This run uses the ASAP7 PDK with modified .lib files. The gates' delay, capacitance and power values were changed, so the results differ from those of the original ASAP7. The other PDK files (.lef, .gds, wire RC) are unchanged.

$ cat src/rtl/pc_result_serializer.sv
// rtl/pc_result_serializer.sv - PC start/done initiator and result word serializer
//
// Pulses start to the polynomial-check unit on request, waits for its done
// pulse, captures {v, beta, alpha} and streams the capture as 32-bit words,
// alpha word 0 first, over a valid/ready interface.
//
// Optional macro: PC_TIMEOUT_EN adds a bounded wait for PC done (TIMEOUT_CYCLES).
//
// Ports:
//   i_clk, i_rst          clock, synchronous active-high reset
//   i_start               request from sign controller (honoured only when idle)
//   o_busy                high whenever not idle
//   o_done                one-cycle pulse after the last word is accepted
//   o_timeout             one-cycle pulse when the PC wait expires
//   o_pc_start            one-cycle start pulse to the PC unit
//   i_pc_done             done pulse from the PC unit
//   i_alpha/i_beta/i_v    PC result vectors, 32*T bits each
//   o_data/o_data_valid   stream word and its valid
//   i_data_ready          downstream accepts the word

module pc_result_serializer #(
    parameter        FIELD          = "GF256",
    parameter        PARAMETER_SET  = "L1",
    parameter int    T              = (PARAMETER_SET == "L5") ? 4 : 3,
    parameter int    TIMEOUT_CYCLES = 200000
) (
    input  logic              i_clk,
    input  logic              i_rst,
    input  logic              i_start,
    output logic              o_busy,
    output logic              o_done,
    output logic              o_timeout,
    output logic              o_pc_start,
    input  logic              i_pc_done,
    input  logic [32*T-1:0]   i_alpha,
    input  logic [32*T-1:0]   i_beta,
    input  logic [32*T-1:0]   i_v,
    output logic [31:0]       o_data,
    output logic              o_data_valid,
    input  logic              i_data_ready
);

    localparam int NWORDS = 3 * T;
    localparam int CW     = $clog2(NWORDS) + 1;
    localparam logic [CW-1:0] LAST_IDX = CW'(NWORDS - 1);

    // Configuration sanity: the field selector has no datapath effect, but a
    // mistyped value should stop elaboration rather than pass silently.
    if ((FIELD != "GF256" && FIELD != "P251") || TIMEOUT_CYCLES < 1) begin : g_cfg_check
        $error("pc_result_serializer: bad FIELD or TIMEOUT_CYCLES");
    end

    typedef enum logic [2:0] {
        S_IDLE,
        S_REQ,
        S_WAIT,
        S_STREAM,
        S_FIN
    } state_t;

    state_t                 state_q, state_d;
    logic [CW-1:0]          idx_q, idx_d;
    logic [96*T-1:0]        cap_q, cap_d;
    logic                   tmo_hit;

`ifdef PC_TIMEOUT_EN
    localparam int TW = $clog2(TIMEOUT_CYCLES) + 1;
    localparam logic [TW-1:0] TMO_LAST = TW'(TIMEOUT_CYCLES - 1);

    logic [TW-1:0]          tmo_q, tmo_d;

    // A done arriving on the expiry edge takes precedence over the timeout.
    assign tmo_hit = (state_q == S_WAIT) && !i_pc_done && (tmo_q == TMO_LAST);

    // Counter restarts at zero on every entry to s_wait.
    always_comb begin
        tmo_d = '0;
        if (state_q == S_WAIT) begin
            tmo_d = tmo_q + 1'b1;
        end
    end

    always_ff @(posedge i_clk) begin
        if (i_rst) begin
            tmo_q <= '0;
        end else begin
            tmo_q <= tmo_d;
        end
    end
`else
    assign tmo_hit = 1'b0;
`endif

    always_comb begin
        state_d = state_q;
        idx_d   = idx_q;
        cap_d   = cap_q;
        case (state_q)
            S_IDLE: begin
                if (i_start) begin
                    state_d = S_REQ;
                end
            end
            S_REQ: begin
                state_d = S_WAIT;
            end
            S_WAIT: begin
                if (i_pc_done) begin
                    cap_d   = {i_v, i_beta, i_alpha};
                    idx_d   = '0;
                    state_d = S_STREAM;
                end else if (tmo_hit) begin
                    state_d = S_IDLE;
                end
            end
            S_STREAM: begin
                if (i_data_ready) begin
                    if (idx_q == LAST_IDX) begin
                        state_d = S_FIN;
                    end else begin
                        idx_d = idx_q + 1'b1;
                    end
                end
            end
            S_FIN: begin
                state_d = S_IDLE;
            end
            default: begin
                state_d = S_IDLE;
            end
        endcase
    end

    always_ff @(posedge i_clk) begin
        if (i_rst) begin
            state_q <= S_IDLE;
            idx_q   <= '0;
            cap_q   <= '0;
        end else begin
            state_q <= state_d;
            idx_q   <= idx_d;
            cap_q   <= cap_d;
        end
    end

    assign o_busy       = (state_q != S_IDLE);
    assign o_pc_start   = (state_q == S_REQ);
    assign o_done       = (state_q == S_FIN);
    assign o_timeout    = tmo_hit;
    assign o_data_valid = (state_q == S_STREAM);
    // Word is forced to zero outside streaming so idle/reset outputs are all 0.
    assign o_data       = o_data_valid ? cap_q[32*int'(idx_q) +: 32] : 32'h0;

endmodule

$ cat config.mk
export PLATFORM = asap7
export DESIGN_NAME = pc_result_serializer
export DESIGN_NICKNAME = d
export VERILOG_FILES = /design/src/rtl/pc_result_serializer.sv
export SDC_FILE = /design/constraint.sdc
export NUM_CORES = 1
export LEC_CHECK = 0
export ABC_AREA = 1
export BC_NLDM_LIB_FILES = /design/modified/asap7sc7p5t_AO_RVT_FF_nldm_211120.lib /design/modified/asap7sc7p5t_INVBUF_RVT_FF_nldm_220122.lib /design/modified/asap7sc7p5t_OA_RVT_FF_nldm_211120.lib /design/modified/asap7sc7p5t_SIMPLE_RVT_FF_nldm_211120.lib /design/modified/asap7sc7p5t_SEQ_RVT_FF_nldm_220123.lib
export BUFFER_PORTS_ARGS = -buffer_cell BUFx2_ASAP7_75t_R
export CAP_MARGIN = 10
export CORE_MARGIN = 2
export CORE_UTILIZATION = 51
export CORNER = BC
export DETAILED_ROUTE_END_ITERATION = 6
export PLACE_DENSITY = 0.78
export SETUP_SLACK_MARGIN = 5.0
export SYNTH_ARGS = -nofsm -noshare
export SYNTH_HDL_FRONTEND = slang
export SYNTH_SLANG_ARGS = --single-unit
$ cat constraint.sdc
# times in ps, capacitances in fF
create_clock -name i_clk -period 254 [get_ports i_clk]
set_clock_uncertainty 10 [all_clocks]
set_input_delay 0 -clock i_clk [delete_from_list [all_inputs] [get_ports i_clk]]
set_output_delay 0 -clock i_clk [all_outputs]
set_load 10 [all_outputs]
$ cat asap7_excerpts/config.mk
# Excerpt of asap7/config.mk
# The design's config.mk overrides what is set with ?=.
export DONT_USE_CELLS          = *x1p*_ASAP7* *xp*_ASAP7*
export DONT_USE_CELLS          += SDF* ICG*
export IO_PLACER_H             ?= M4
export IO_PLACER_V             ?= M5
export MIN_ROUTING_LAYER       ?= M2
export MIN_CLK_ROUTING_LAYER   ?= M4
export MAX_ROUTING_LAYER       ?= M7
$ cat asap7_excerpts/tech.lef
# Excerpt of asap7/lef/asap7_tech_1x_201209.lef
LAYER M1
  TYPE ROUTING ;
  DIRECTION VERTICAL ;
  PITCH 0.036 ;
  WIDTH 0.018 ;
END M1
LAYER M2
  TYPE ROUTING ;
  DIRECTION HORIZONTAL ;
  WIDTH 0.018 ;
  PITCH 0.045 0.036 ;
END M2
LAYER M3
  TYPE ROUTING ;
  DIRECTION VERTICAL ;
  PITCH 0.036 ;
  WIDTH 0.018 ;
END M3
LAYER M4
  TYPE ROUTING ;
  DIRECTION HORIZONTAL ;
  PITCH 0.048 ;
  WIDTH 0.024 ;
END M4
LAYER M5
  TYPE ROUTING ;
  DIRECTION VERTICAL ;
  PITCH 0.048 ;
  WIDTH 0.024 ;
END M5
LAYER M6
  TYPE ROUTING ;
  DIRECTION HORIZONTAL ;
  PITCH 0.064 ;
  WIDTH 0.032 ;
END M6
LAYER M7
  TYPE ROUTING ;
  DIRECTION VERTICAL ;
  PITCH 0.064 ;
  WIDTH 0.032 ;
  TYPE ROUTING ;
  DIRECTION VERTICAL ;
END M7
# Excerpt of asap7/lef/asap7sc7p5t_28_R_1x_220121a.lef
SITE asap7sc7p5t
  CLASS CORE ;
  SIZE 0.054 BY 0.270 ;
END asap7sc7p5t
$ cat asap7_excerpts/setRC.tcl
# Excerpt of asap7/setRC.tcl
# kohm/um and fF/um, for estimates until the routed wires are extracted.
set_layer_rc -layer M2 -resistance 4.62311E-02 -capacitance 1.84542E-01
set_layer_rc -layer M3 -resistance 3.63251E-02 -capacitance 1.53955E-01
set_layer_rc -layer M4 -resistance 2.03083E-02 -capacitance 1.89434E-01
set_layer_rc -layer M5 -resistance 1.93005E-02 -capacitance 1.71593E-01
set_layer_rc -layer M6 -resistance 1.18619E-02 -capacitance 1.76146E-01
set_layer_rc -layer M7 -resistance 1.25311E-02 -capacitance 1.47030E-01
set_wire_rc -signal -resistance 3.23151E-02 -capacitance 1.73323E-01
set_wire_rc -clock -resistance 5.13971E-02 -capacitance 1.44549E-01
$ cat asap7_excerpts/modified/cells.lib
/* Modified .lib (not the original ASAP7 values) */
/* An excerpt, not the whole library; the values are the modified ones that the flow read. It holds,
   for a selection of cell families, the type with the most instances after synthesis of run 1. Some
   cells of the worst setup path after synthesis of run 1 are included. Delay tables are given for
   some arcs of that path, cut to the rows and columns near its slews and loads. The other tables
   are samples, cut to their first index points. All files have the units and conditions of the
   first. Everything else is left out. */
/* /design/modified/asap7sc7p5t_AO_RVT_FF_nldm_211120.lib (modified) */
library (asap7sc7p5t_AO_RVT_FF_nldm_211120) {
  delay_model : table_lookup;
  capacitive_load_unit (1,ff);
  leakage_power_unit : "1pW";
  time_unit : "1ps";
  voltage_unit : "1V";
  nom_voltage : 0.77;
  lu_table_template (delay_template_7x7_x1) {
    variable_1 : input_net_transition;
    variable_2 : total_output_net_capacitance;
  }
  power_lut_template (power_template_7x7_x1) {
    variable_1 : input_transition_time;
    variable_2 : total_output_net_capacitance;
  }
  cell (AOI21x1_ASAP7_75t_R) {
    area : 0.11664;
    leakage_power () {
      value : 85.6402;
    }
    pin (Y) {
      direction : output;
      function : "(!A1 * !B) + (!A2 * !B)";
      timing () {
        related_pin : "A1";
        timing_sense : negative_unate;
        timing_type : combinational;
        cell_rise (delay_template_7x7_x1) {
          index_1 ("5, 10, 20");
          index_2 ("0.36, 0.72, 1.44");
          values ( \
            "7.16177, 8.40524, 10.7745", \
            "8.29002, 9.67238, 12.0827", \
            "9.83365, 11.4254, 14.2672" \
          );
        }
      }
      internal_power () {
        related_pin : "B";
        when : "(!A1 * !A2)";
        rise_power (power_template_7x7_x1) {
          index_1 ("5, 10, 20");
          index_2 ("0.36, 0.72");
          values ( \
            "0.27608, 0.280145", \
            "0.271434, 0.273689", \
            "0.275042, 0.275849" \
          );
        }
      }
    }
    pin (A1) {
      direction : input;
      capacitance : 1.30178;
      rise_capacitance : 1.28444;
      fall_capacitance : 1.30178;
    }
    pin (A2) {
      direction : input;
      capacitance : 1.14426;
      rise_capacitance : 1.14328;
      fall_capacitance : 1.14426;
    }
    pin (B) {
      direction : input;
      capacitance : 1.3037;
      rise_capacitance : 1.3037;
      fall_capacitance : 1.30109;
    }
  }
}
/* /design/modified/asap7sc7p5t_INVBUF_RVT_FF_nldm_220122.lib (modified) */
library (asap7sc7p5t_INVBUF_RVT_FF_nldm_211120) {
  lu_table_template (delay_template_7x7_x1) {
    variable_1 : input_net_transition;
    variable_2 : total_output_net_capacitance;
  }
  cell (BUFx2_ASAP7_75t_R) {
    area : 0.0729;
    leakage_power () {
      value : 110.463;
    }
    pin (Y) {
      direction : output;
      function : "A";
    }
    pin (A) {
      direction : input;
      capacitance : 0.646287;
      rise_capacitance : 0.646287;
      fall_capacitance : 0.645911;
    }
  }
  cell (BUFx3_ASAP7_75t_R) {
    area : 0.08748;
    pin (Y) {
      direction : output;
      function : "A";
      timing () {
        related_pin : "A";
        timing_sense : positive_unate;
        timing_type : combinational;
        cell_rise (delay_template_7x7_x1) {
          index_1 ("40, 80");
          index_2 ("2.88, 5.76, 11.52");
          values ( \
            "24.2978, 27.6696, 33.8294", \
            "29.7366, 33.1992, 39.3826" \
          );
        }
      }
    }
    pin (A) {
      direction : input;
      capacitance : 0.776735;
      rise_capacitance : 0.77657;
      fall_capacitance : 0.776735;
    }
  }
  cell (INVx1_ASAP7_75t_R) {
    area : 0.04374;
    leakage_power () {
      value : 28.3761;
    }
    pin (Y) {
      direction : output;
      function : "!A";
      timing () {
        related_pin : "A";
        timing_sense : negative_unate;
        timing_type : combinational;
        cell_fall (delay_template_7x7_x1) {
          index_1 ("20, 40, 80, 160");
          index_2 ("1.44, 2.88, 5.76");
          values ( \
            "10.2618, 14.5025, 21.4617", \
            "13.1469, 18.8812, 27.5224", \
            "16.6902, 24.2612, 35.9832", \
            "20.8109, 30.9695, 46.3021" \
          );
        }
      }
    }
    pin (A) {
      direction : input;
      capacitance : 0.690553;
      rise_capacitance : 0.690515;
      fall_capacitance : 0.690553;
    }
  }
}
/* /design/modified/asap7sc7p5t_OA_RVT_FF_nldm_211120.lib (modified) */
library (asap7sc7p5t_OA_RVT_FF_nldm_211120) {
  lu_table_template (delay_template_7x7_x1) {
    variable_1 : input_net_transition;
    variable_2 : total_output_net_capacitance;
  }
  power_lut_template (power_template_7x7_x1) {
    variable_1 : input_transition_time;
    variable_2 : total_output_net_capacitance;
  }
  cell (OA21x2_ASAP7_75t_R) {
    area : 0.10206;
    leakage_power () {
      value : 125.497;
    }
    pin (Y) {
      direction : output;
      function : "(A1 * B) + (A2 * B)";
      timing () {
        related_pin : "A1";
        timing_sense : positive_unate;
        timing_type : combinational;
        cell_rise (delay_template_7x7_x1) {
          index_1 ("5, 10");
          index_2 ("1.44, 2.88, 5.76");
          values ( \
            "23.0389, 26.7666, 33.1518", \
            "25.1917, 28.9203, 35.3005" \
          );
        }
      }
      internal_power () {
        related_pin : "B";
        when : "(!A1 * A2)";
        rise_power (power_template_7x7_x1) {
          index_1 ("5, 10, 20");
          index_2 ("1.44, 2.88, 5.76");
          values ( \
            "0.276375, 0.289165, 0.303418", \
            "0.268865, 0.280806, 0.295816", \
            "0.262811, 0.271356, 0.27662" \
          );
        }
      }
    }
    pin (A1) {
      direction : input;
      capacitance : 0.488502;
      rise_capacitance : 0.481995;
      fall_capacitance : 0.488502;
    }
    pin (A2) {
      direction : input;
      capacitance : 0.512307;
      rise_capacitance : 0.512307;
      fall_capacitance : 0.512253;
    }
    pin (B) {
      direction : input;
      capacitance : 0.502694;
      rise_capacitance : 0.502694;
      fall_capacitance : 0.497109;
    }
  }
}
/* /design/modified/asap7sc7p5t_SIMPLE_RVT_FF_nldm_211120.lib (modified) */
library (asap7sc7p5t_SIMPLE_RVT_FF_nldm_250407) {
  lu_table_template (delay_template_7x7) {
    variable_1 : input_net_transition;
    variable_2 : total_output_net_capacitance;
  }
  cell (AND2x2_ASAP7_75t_R) {
    area : 0.08748;
    cell_leakage_power : 73.1116;
    leakage_power () {
      value : 73.1116;
    }
    pin (Y) {
      direction : output;
      function : "(A * B)";
      timing () {
        related_pin : "A";
        timing_sense : positive_unate;
        timing_type : combinational;
        cell_rise (delay_template_7x7) {
          index_1 ("5, 10");
          index_2 ("1.44, 2.88, 5.76");
          values ( \
            "17.0054, 19.9172, 24.9401", \
            "18.1404, 21.0495, 26.0658" \
          );
        }
      }
    }
    pin (A) {
      direction : input;
      capacitance : 0.51463;
      rise_capacitance : 0.51463;
      fall_capacitance : 0.504355;
    }
    pin (B) {
      direction : input;
      capacitance : 0.52508;
      rise_capacitance : 0.524286;
      fall_capacitance : 0.52508;
    }
  }
  cell (NAND2x1_ASAP7_75t_R) {
    area : 0.08748;
    cell_leakage_power : 109.534;
    leakage_power () {
      value : 109.534;
    }
    pin (Y) {
      direction : output;
      function : "(!A) + (!B)";
      timing () {
        related_pin : "B";
        timing_sense : negative_unate;
        timing_type : combinational;
        cell_rise (delay_template_7x7) {
          index_1 ("20, 40, 80, 160");
          index_2 ("1.44, 2.88, 5.76");
          values ( \
            "14.3808, 19.3366, 28.0206", \
            "19.0288, 25.5348, 35.7129", \
            "25.8375, 34.3663, 47.8392", \
            "35.8999, 47.2582, 64.9893" \
          );
        }
      }
    }
    pin (A) {
      direction : input;
      capacitance : 1.11135;
      rise_capacitance : 1.11135;
      fall_capacitance : 1.07667;
    }
    pin (B) {
      direction : input;
      capacitance : 1.11297;
      rise_capacitance : 1.11131;
      fall_capacitance : 1.11297;
    }
  }
  cell (NOR2x1_ASAP7_75t_R) {
    area : 0.08748;
    cell_leakage_power : 61.011;
    leakage_power () {
      value : 61.011;
    }
    pin (Y) {
      direction : output;
      function : "(!A * !B)";
      timing () {
        related_pin : "B";
        timing_sense : negative_unate;
        timing_type : combinational;
        cell_fall (delay_template_7x7) {
          index_1 ("10, 20, 40");
          index_2 ("11.52, 23.04, 46.08");
          values ( \
            "37.3716, 67.7841, 128.528", \
            "40.9963, 71.4734, 132.232", \
            "48.3135, 78.8118, 139.596" \
          );
        }
      }
    }
    pin (A) {
      direction : input;
      capacitance : 0.81708;
      rise_capacitance : 0.789563;
      fall_capacitance : 0.81708;
    }
    pin (B) {
      direction : input;
      capacitance : 0.828143;
      rise_capacitance : 0.828143;
      fall_capacitance : 0.826673;
    }
  }
  cell (TIELOx1_ASAP7_75t_R) {
    area : 0.04374;
    cell_leakage_power : 2.02024;
    leakage_power () {
      value : 2.02024;
    }
    pin (L) {
      direction : output;
      function : "0";
    }
  }
  cell (XOR2x2_ASAP7_75t_R) {
    area : 0.16038;
    cell_leakage_power : 170.338;
    leakage_power () {
      value : 170.338;
    }
    pin (Y) {
      direction : output;
      function : "(A * !B) + (!A * B)";
      timing () {
        related_pin : "A";
        timing_sense : non_unate;
        timing_type : combinational;
        cell_rise (delay_template_7x7) {
          index_1 ("5, 10, 20");
          index_2 ("1.44, 2.88, 5.76");
          values ( \
            "23.9403, 26.6197, 31.1807", \
            "25.461, 28.1447, 32.7048", \
            "28.1058, 30.7917, 35.3546" \
          );
        }
      }
    }
    pin (A) {
      direction : input;
      capacitance : 0.955993;
      rise_capacitance : 0.88197;
      fall_capacitance : 0.955993;
    }
    pin (B) {
      direction : input;
      capacitance : 1.03847;
      rise_capacitance : 1.03847;
      fall_capacitance : 1.03219;
    }
  }
}
/* /design/modified/asap7sc7p5t_SEQ_RVT_FF_nldm_220123.lib (modified) */
library (asap7sc7p5t_SEQ_RVT_FF_nldm_220123) {
  lu_table_template (delay_template_7x7) {
    variable_1 : input_net_transition;
    variable_2 : total_output_net_capacitance;
  }
  power_lut_template (passive_power_template_7x1) {
    variable_1 : input_transition_time;
  }
  cell (DFFHQNx1_ASAP7_75t_R) {
    area : 0.2916;
    leakage_power () {
      value : 191.386;
    }
    pin (QN) {
      direction : output;
      function : "IQN";
      timing () {
        related_pin : "CLK";
        timing_sense : non_unate;
        timing_type : rising_edge;
        cell_rise (delay_template_7x7) {
          index_1 ("5, 10, 20");
          index_2 ("2.88, 5.76, 11.52");
          values ( \
            "73.1566, 88.8371, 116.285", \
            "75.8042, 91.52, 118.991", \
            "80.2736, 95.9567, 123.403" \
          );
        }
      }
    }
    pin (CLK) {
      direction : input;
      capacitance : 0.485469;
      rise_capacitance : 0.481228;
      fall_capacitance : 0.485469;
      internal_power () {
        when : "(!D * !QN)";
        fall_power (passive_power_template_7x1) {
          index_1 ("5, 10");
          values ( \
            "0.540154, 0.535794" \
          );
        }
      }
    }
    pin (D) {
      direction : input;
      capacitance : 0.577855;
      rise_capacitance : 0.577855;
      fall_capacitance : 0.575908;
    }
    ff (IQN,IQNN) {
      clocked_on : "CLK";
      next_state : "!D";
    }
  }
}
(results with the modified .lib)
; ---- Cells and area after synthesis of run 1, for the excerpt's cell types
[synth_cells_by_type]
columns = cell_type, n, total_area_um2
row1 = AOI21x1, 517, 60.303
row2 = DFFHQNx1, 296, 86.314
row3 = OA21x2, 224, 22.861
row4 = NAND2x1, 104, 9.098
row5 = INVx1, 76, 3.324
row6 = BUFx2, 68, 4.957
row7 = BUFx3, 54, 4.724
row8 = NOR2x1, 48, 4.199
row9 = AND2x2, 32, 2.799
row10 = XOR2x2, 3, 0.481
row11 = TIELOx1, 1, 0.044
row12 = types not in the excerpt (13), 223, 25.777
row13 = total, 1646, 224.882

; ---- Cell delays on the worst setup path before layout of run 1
; No wires, ideal clock.
[synth_launch]
path_type = flip-flop to output port
launch_clk_at_ps = 0.0
[synth_path_arcs]
columns = cell_type, pins, edges, input_slew_ps, load_fF, arc_delay_ps, out_arrival_ps
row1 = DFFHQNx1, CLK -> QN, rise -> rise, 0.0, 3.53, 74.1, 74.1
row2 = INVx1, A -> Y, rise -> fall, 50.8, 3.88, 23.6, 97.7
row3 = NAND2x1, B -> Y, fall -> rise, 29.9, 1.66, 17.5, 115.2
row4 = NOR2x1, B -> Y, rise -> fall, 29.9, 13.33, 49.4, 164.6
row5 = NAND2x1, B -> Y, fall -> rise, 89.0, 3.91, 40.8, 205.4
row6 = BUFx3, A -> Y, rise -> rise, 48.7, 7.90, 31.2, 236.6
row7 = NOR2x1, A -> Y, rise -> fall, 22.7, 10.00, 39.3, 275.8
[synth_capture]
t_arrival_ps = 275.8
t_required_ps = 244.0
path_slack_ps = -31.8

(results with the modified .lib)
==> results.yml, run 1 <==
run_status:
  status: "finished, violations left"
  failed_checks: "negative hold slack, negative setup slack"
global_routing:
  grtUsageTotal: 0.1494
  gr-total-overflow: 0
  grt_max_degree: 46
  grt_pass1_wl_mm: 11.59
  first_global_vias: 19032
critical_path:
  worstPathArrival_ps: 378
  crit_chain: "BUFx3, BUFx6f, INVx8, BUFx12f, NAND2x1, AOI21x1, NAND2x1, AOI21x1, NOR2x2, BUFx6f"
  startpoint_type: "flop"
  crit_required_ps: 244
  slowest_stage: "DFFHQNx3"
  crit_fanout: 19
  crit_type: "flop to output port"
  cpPeakStageDelay_ps: 88
  reg2reg_slack_ps: -59
  end_kind: "output port"
power:
  leakagePower_uw: 0.3607
  ir_drop_mv: 13.49
  powerDensity_mw_per_mm2: 24240
floorplan:
  initial_core_util: 0.5176
  core_region_area_um2: 434.5
  io_pins: 330
  fp-row-count: 77
  die_x_um: 25.00
  die_y_um: 25.00
  dieArea_um2: 624.9
clock_network:
  clk_root_buffer_cell: "BUFx4"
  clock_path_buffers: 3
  cts_made_buffers: 31
  cts.htree.levels: 1
  cts_tree: "built"
  clk_pin_slew_worst_paths_ps: 17
  clk_latency_ps: 97
  clock_sinks: 296
synthesis:
  synth_nets: 1939
  syn_avg_cell_area_um2: 0.1366
  ys_seq_area_frac: 0.3838
  syn-cell-area_um2: 224.9
  synth_cells: 1646
  yosysUniqueCellTypes: 24
  ys_ff_latch: 296
  synth_warnings: 1
routing:
  ant_nets: 0
  finalWirelength_mm: 10.10
  drc: 0
  vias: 24851
  firstDrtPassIters: 4
  drt_iter0_markers: 358
  wire_per_inst_um: 3.061
  vias_per_cell: 7.533
sta:
  setup_viol: 331
  hold_ws_ps: -64.66
  tightest_slew_ps: 167.0
  final.setup.tns_ps: -15133
  fmax_mhz: 2580
  max_slew_margin: 0.4781
  finalCriticalPeriod_ps: 387.5
  rsz0062_at_grt: "true"
  slew_violations: 0
  hold_violations: 285
  layout_worst_path_cycle_share: 1.526
  setup_ws_ps: -133.5
placement:
  dp_hpwl_mm: 5.024
  port_buffers: 328
  place_congestion: 0.6072
final_layout:
  area_growth_pct: 67.47
  drive_above_1_share: 0.6305
  num-nets-final: 3416
  final_common_cell: "BUFx2"
  layout_common_cells: "1310 x BUFx2, 517 x AOI21x1, 291 x DFFHQNx1"
  num_antenna_cells: 0
  n_fill_cell: 1408
min_path:
  hp-class: "input port to flop"
job:
  max-cap-violations: 0
==> repair_timing <==
action | 4_1_cts | 5_1_grt
endpoints found under the hold margin | 296 | 296
setup buffers | 60 | 31
resized for setup | 343 | 121
pin swaps | 83 | 56
setup endpoints to repair | 326 | 332
cloned | 82 | 13
hold buffers | 454 | 553
==> metal layers <==
layer	routed length, µm	vias up	GRT usage
M7	1	-	0
M3	5064	2644	0.3117
M5	677	14	0.04066
M6	11	2	0
M4	1450	514	0.05655
M1	-	8593	-
M2	2892	13084	0.3178
==> per-stage QoR <==
stage	area (µm²)	cells	total power [µW]	utilization	worst slack [ps]
floorplan	227.4	1646	4898	-	-11.19
global placement	254.0	2070	5474	0.5846	-36.06
detailed placement	254.0	2070	5507	0.5846	-36.04
CTS	329.3	2719	8433	0.7579	-126.4
global route	376.6	3299	9254	0.8668	-142.4
finish	376.6	3299	9131	0.8668	-133.5
==> sequential cells by signal (all words and copies together), names as in the netlist <==
| signal | flops |
|---|---|
| state_q | 3 |
| idx_q | 5 |
| cap_q | 288 |
==> critical path, delay by kind of cell (launching register included) <==
kind / cells / cell delay [ps]
buf+inv: 5 / 100
flops: 1 / 88
simple gates: 3 / 41
compound gates: 2 / 37
==> where the power goes <==
part / switching [µW] / leakage [µW] / internal [µW]
clock: 669 / 0.00827 / 905
combinational: 2550 / 0.290 / 2870
sequential: 356 / 0.0621 / 1790
==> cell families (layout without fill, tap and decap cells) <==
group           Yosys count  count (layout)  share of synthesized area
compound gates          905             905                     0.4466
flops                   296             296                     0.3838
buf+inv                 236            1735                    0.08195
simple gates            205             205                    0.08532
xor+xnor                  3               3                   0.002140
other cells               1               1                  0.0001945
==> area by class of cell <==
type,instances,area [µm²],share of cell area
clock buffers,53,7.713,0.02048
clock inverters,2,0.1458,0.0003871
inverters,81,4.024,0.01068
multi-input cells,1113,123.5,0.3278
flip-flops and latches,296,86.42,0.2295
well taps,154,4.491,0.01192
tie cells,1,0.04374,0.0001161
repair buffers,1591,149.0,0.3957
repair inverters,8,1.283,0.003407
==> final timing paths <==
kind / start / end / cells past startpoint
setup / recovery: idx_q[0] / o_data[27] / 10
hold / removal: i_alpha[74] / cap_q[74] / 4
setup reg to reg: state_q[0] / cap_q[40] / 12
hold reg to reg: cap_q[100] / cap_q[100] / 1
==> synthesized netlist by cell type <==
cell type	instances	area share
NAND3x1	2	0.0014
BUFx3	54	0.021
NOR2x1	48	0.019
AOI21x1	517	0.27
INVx2	4	0.0010
BUFx6f	28	0.018
AND2x2	32	0.012
NAND2x2	1	0.00065
AND3x1	2	0.00078
BUFx12f	3	0.0035
DFFHQNx1	296	0.38
NOR3x1	11	0.0078
AND4x1	1	0.00045
BUFx4f	2	0.0010
OA21x2	224	0.10
INVx4	1	0.00039
OAI21x1	100	0.052
NAND2x1	104	0.040
AO21x1	64	0.025
TIELOx1	1	0.00019
INVx1	76	0.015
NOR2x2	4	0.0026
BUFx2	68	0.022
XOR2x2	3	0.0021
(Power assumes the default switching activity.)
==> run 2, diff against run 1 <==
--- a/config.mk
+++ b/config.mk
@@ -9,12 +9,15 @@
 export BC_NLDM_LIB_FILES = /design/modified/asap7sc7p5t_AO_RVT_FF_nldm_211120.lib /design/modified/asap7sc7p5t_INVBUF_RVT_FF_nldm_220122.lib /design/modified/asap7sc7p5t_OA_RVT_FF_nldm_211120.lib /design/modified/asap7sc7p5t_SIMPLE_RVT_FF_nldm_211120.lib /design/modified/asap7sc7p5t_SEQ_RVT_FF_nldm_220123.lib
 export BUFFER_PORTS_ARGS = -buffer_cell BUFx2_ASAP7_75t_R
 export CAP_MARGIN = 10
+export CELL_PAD_IN_SITES_DETAIL_PLACEMENT = 1
+export CELL_PAD_IN_SITES_GLOBAL_PLACEMENT = 1
 export CORE_MARGIN = 2
-export CORE_UTILIZATION = 51
+export CORE_UTILIZATION = 41
 export CORNER = BC
 export DETAILED_ROUTE_END_ITERATION = 6
-export PLACE_DENSITY = 0.78
+export PLACE_DENSITY_LB_ADDON = 0.1
 export SETUP_SLACK_MARGIN = 5.0
+export SLEW_MARGIN = 15
 export SYNTH_ARGS = -nofsm -noshare
 export SYNTH_HDL_FRONTEND = slang
 export SYNTH_SLANG_ARGS = --single-unit
(results with the modified .lib)
==> results.yml, run 2 (synthesis results as in run 1) <==
final_layout:
  final_common_cell: "BUFx2"
  drive_above_1_share: 0.6217
  num_antenna_cells: 0
  largestRegisters: "cap_q: 288 flops, idx_q: 5 flops, state_q: 3 flops"
  instances_no_fill: 3262
  largest_reg_flops: 288
  n_fill_cell: 4335
  layout_common_cells: "1287 x BUFx2, 517 x AOI21x1, 291 x DFFHQNx1"
  num-nets-final: 3373
  area_growth_pct: 63.10
  top_register: "cap_q"
global_routing:
  grt_max_degree: 52
  grtUsageTotal: 0.1282
  gr-total-overflow: 0
  grt_pass1_wl_mm: 11.90
  first_global_vias: 18547
sta:
  setup_ws_ps: -115.8
  layout_worst_path_cycle_share: 1.456
  slew_violations: 0
  setup_viol: 331
  max_slew_margin: 0.4846
  hold_ws_ps: -51.95
  rsz0062_at_grt: "true"
  tightest_slew_ps: 164.9
  fmax_mhz: 2704
  hold_violations: 221
  finalCriticalPeriod_ps: 369.8
critical_path:
  slowest_stage: "DFFHQNx3"
  reg2regPathDepth: 10
  critPathMostFrequentCell: "AOI21x1"
  reg2reg_to: "cap_q[286]"
  reg2reg_slack_ps: -59
  crit_type: "flop to output port"
  crit_chain: "BUFx6f, INVx8, BUFx24, AOI21x1, AOI21x1, AOI21x1, AOI21x1, NOR2x2, BUFx6f"
  startpoint_type: "flop"
  r2r-start: "state_q[2]"
  crit_fanout: 9
  crit_required_ps: 244
  worstPathArrival_ps: 360
  end_kind: "output port"
  cpPeakStageDelay_ps: 90
clock_network:
  cts.htree.levels: 1
  clk_root_buffer_cell: "BUFx8"
  cts_made_buffers: 16
  cts_tree: "built"
  clk_pin_slew_worst_paths_ps: 24
  clock_sinks: 296
  clock_path_buffers: 3
  clk_latency_ps: 82
min_path:
  hp-class: "input port to flop"
  hp-start: "i_beta[85]"
  hold_path_depth: 4
  hold_end: "cap_q[181]"
placement:
  pre_cts_ws_ps: -31.17
  dp.cells: 2111
  port_buffers: 328
  place_congestion: 0.6231
  dp_hpwl_mm: 5.581
power:
  power_frac_clock: 0.166
  powerDensity_mw_per_mm2: 23470
  intPower_uw: 5119
  pwr-share-seq: 0.250
  p_sw_frac: 0.4052
  p_comb_frac: 0.584
  p_sw_uw: 3487
  ir_drop_mv: 7.348
  leakagePower_uw: 0.3369
run_status:
  status: "finished, violations left"
  failed_checks: "negative hold slack, negative setup slack"
routing:
  ant_nets: 0
  drt_iter0_markers: 330
  wire_per_inst_um: 3.185
  drc: 0
  firstDrtPassIters: 4
  vias_per_cell: 7.158
  finalWirelength_mm: 10.39
  vias: 23349
floorplan:
  dieArea_um2: 751.8
  initial_core_util: 0.4152
  core_region_area_um2: 541.7
  fp-row-count: 86
  io_pins: 330
  die_y_um: 27.42
  die_x_um: 27.42
job:
  max-cap-violations: 0
[run 2: cell count changes in the layout (fill, tap and decap cells not counted), sizes merged]
| cell | previous run | this run |
|---|---|---|
| INV | 91 | 100 |
| BUF | 1644 | 1580 |
[run 2: final cells by class]
| cell class | instances | area, µm² | share of cell area |
|---|---|---|---|
| Timing Repair Buffer | 1558 | 140.1 | 0.3819 |
| Clock inverter | 6 | 0.5686 | 0.001550 |
| Multi-Input combinational cell | 1113 | 122.7 | 0.3345 |
| Clock buffer | 22 | 5.745 | 0.01566 |
| Tie cell | 1 | 0.04374 | 0.0001193 |
| Sequential cell | 296 | 86.42 | 0.2356 |
| Inverter | 81 | 4.053 | 0.01105 |
| Tap cell | 172 | 5.016 | 0.01367 |
| Timing Repair inverter | 13 | 2.172 | 0.005923 |
[run 2: how the worst max path moves through the flow]
stage / end / slack [ps] / depth (start not counted) / start
2_1_floorplan: cap_q[155] / -11 / 9 / state_q[2]
3_3_place_gp: o_data[23] / -32 / 9 / idx_q[1]
3_5_place_dp: o_data[23] / -31 / 9 / idx_q[1]
4_1_cts: o_data[25] / -109 / 8 / idx_q[0]
5_1_grt: o_data[18] / -123 / 9 / idx_q[1]
6_report: o_data[18] / -116 / 9 / idx_q[1]
[run 2: worst max-delay path: cells and delay by family, from the launching register on]
family,cells,cell delay (ps)
DFF,1,90
buffers and inverters,4,87
AOI/OAI and AO/OA,4,74
and+or+nand+nor,1,14
[run 2: per-stage QoR]
stage	power (µW)	hold WS (ps)	util	instance area (µm²)	TNS, ps
global route	8768	-52.53	0.6771	366.8	-17987
floorplan	4898	-8.254	-	227.4	-3039
finish	8607	-51.95	0.6771	366.8	-15844
global placement	5556	7.549	0.4731	256.2	-5487
detailed placement	5587	8.229	0.4731	256.2	-5478
CTS	7962	-78.43	0.5879	318.4	-9877
[run 2: timing repair]
item / in CTS / in global routing
pin swaps: 68 / 41
setup buffers: 41 / 38
endpoints found under the setup margin: 326 / 332
gates resized for setup: 304 / 137
hold endpoints to repair: 296 / 296
hold buffers: 448 / 546
cloned: 54 / 11
[run 2: per-layer routing]
layer  GRT usage  routed length, µm  up-vias
M5       0.03674                542        0
M1             -                  -     8497
M7             0                  0        -
M4       0.04324               1095      322
M6             0                  0        0
M3        0.2551               5256     1590
M2        0.2881               3493    12940
[run 2: power by group through the flow]
stage                     combinational (µW)  clock (µW)  sequential (µW)
final                                   5030        1430             2150
after global routing                    5150        1460             2160
after CTS                               4420        1420             2120
after detailed placement                3410           0             2180
after global placement                  3380           0             2180
after floorplan                         2780           0             2120
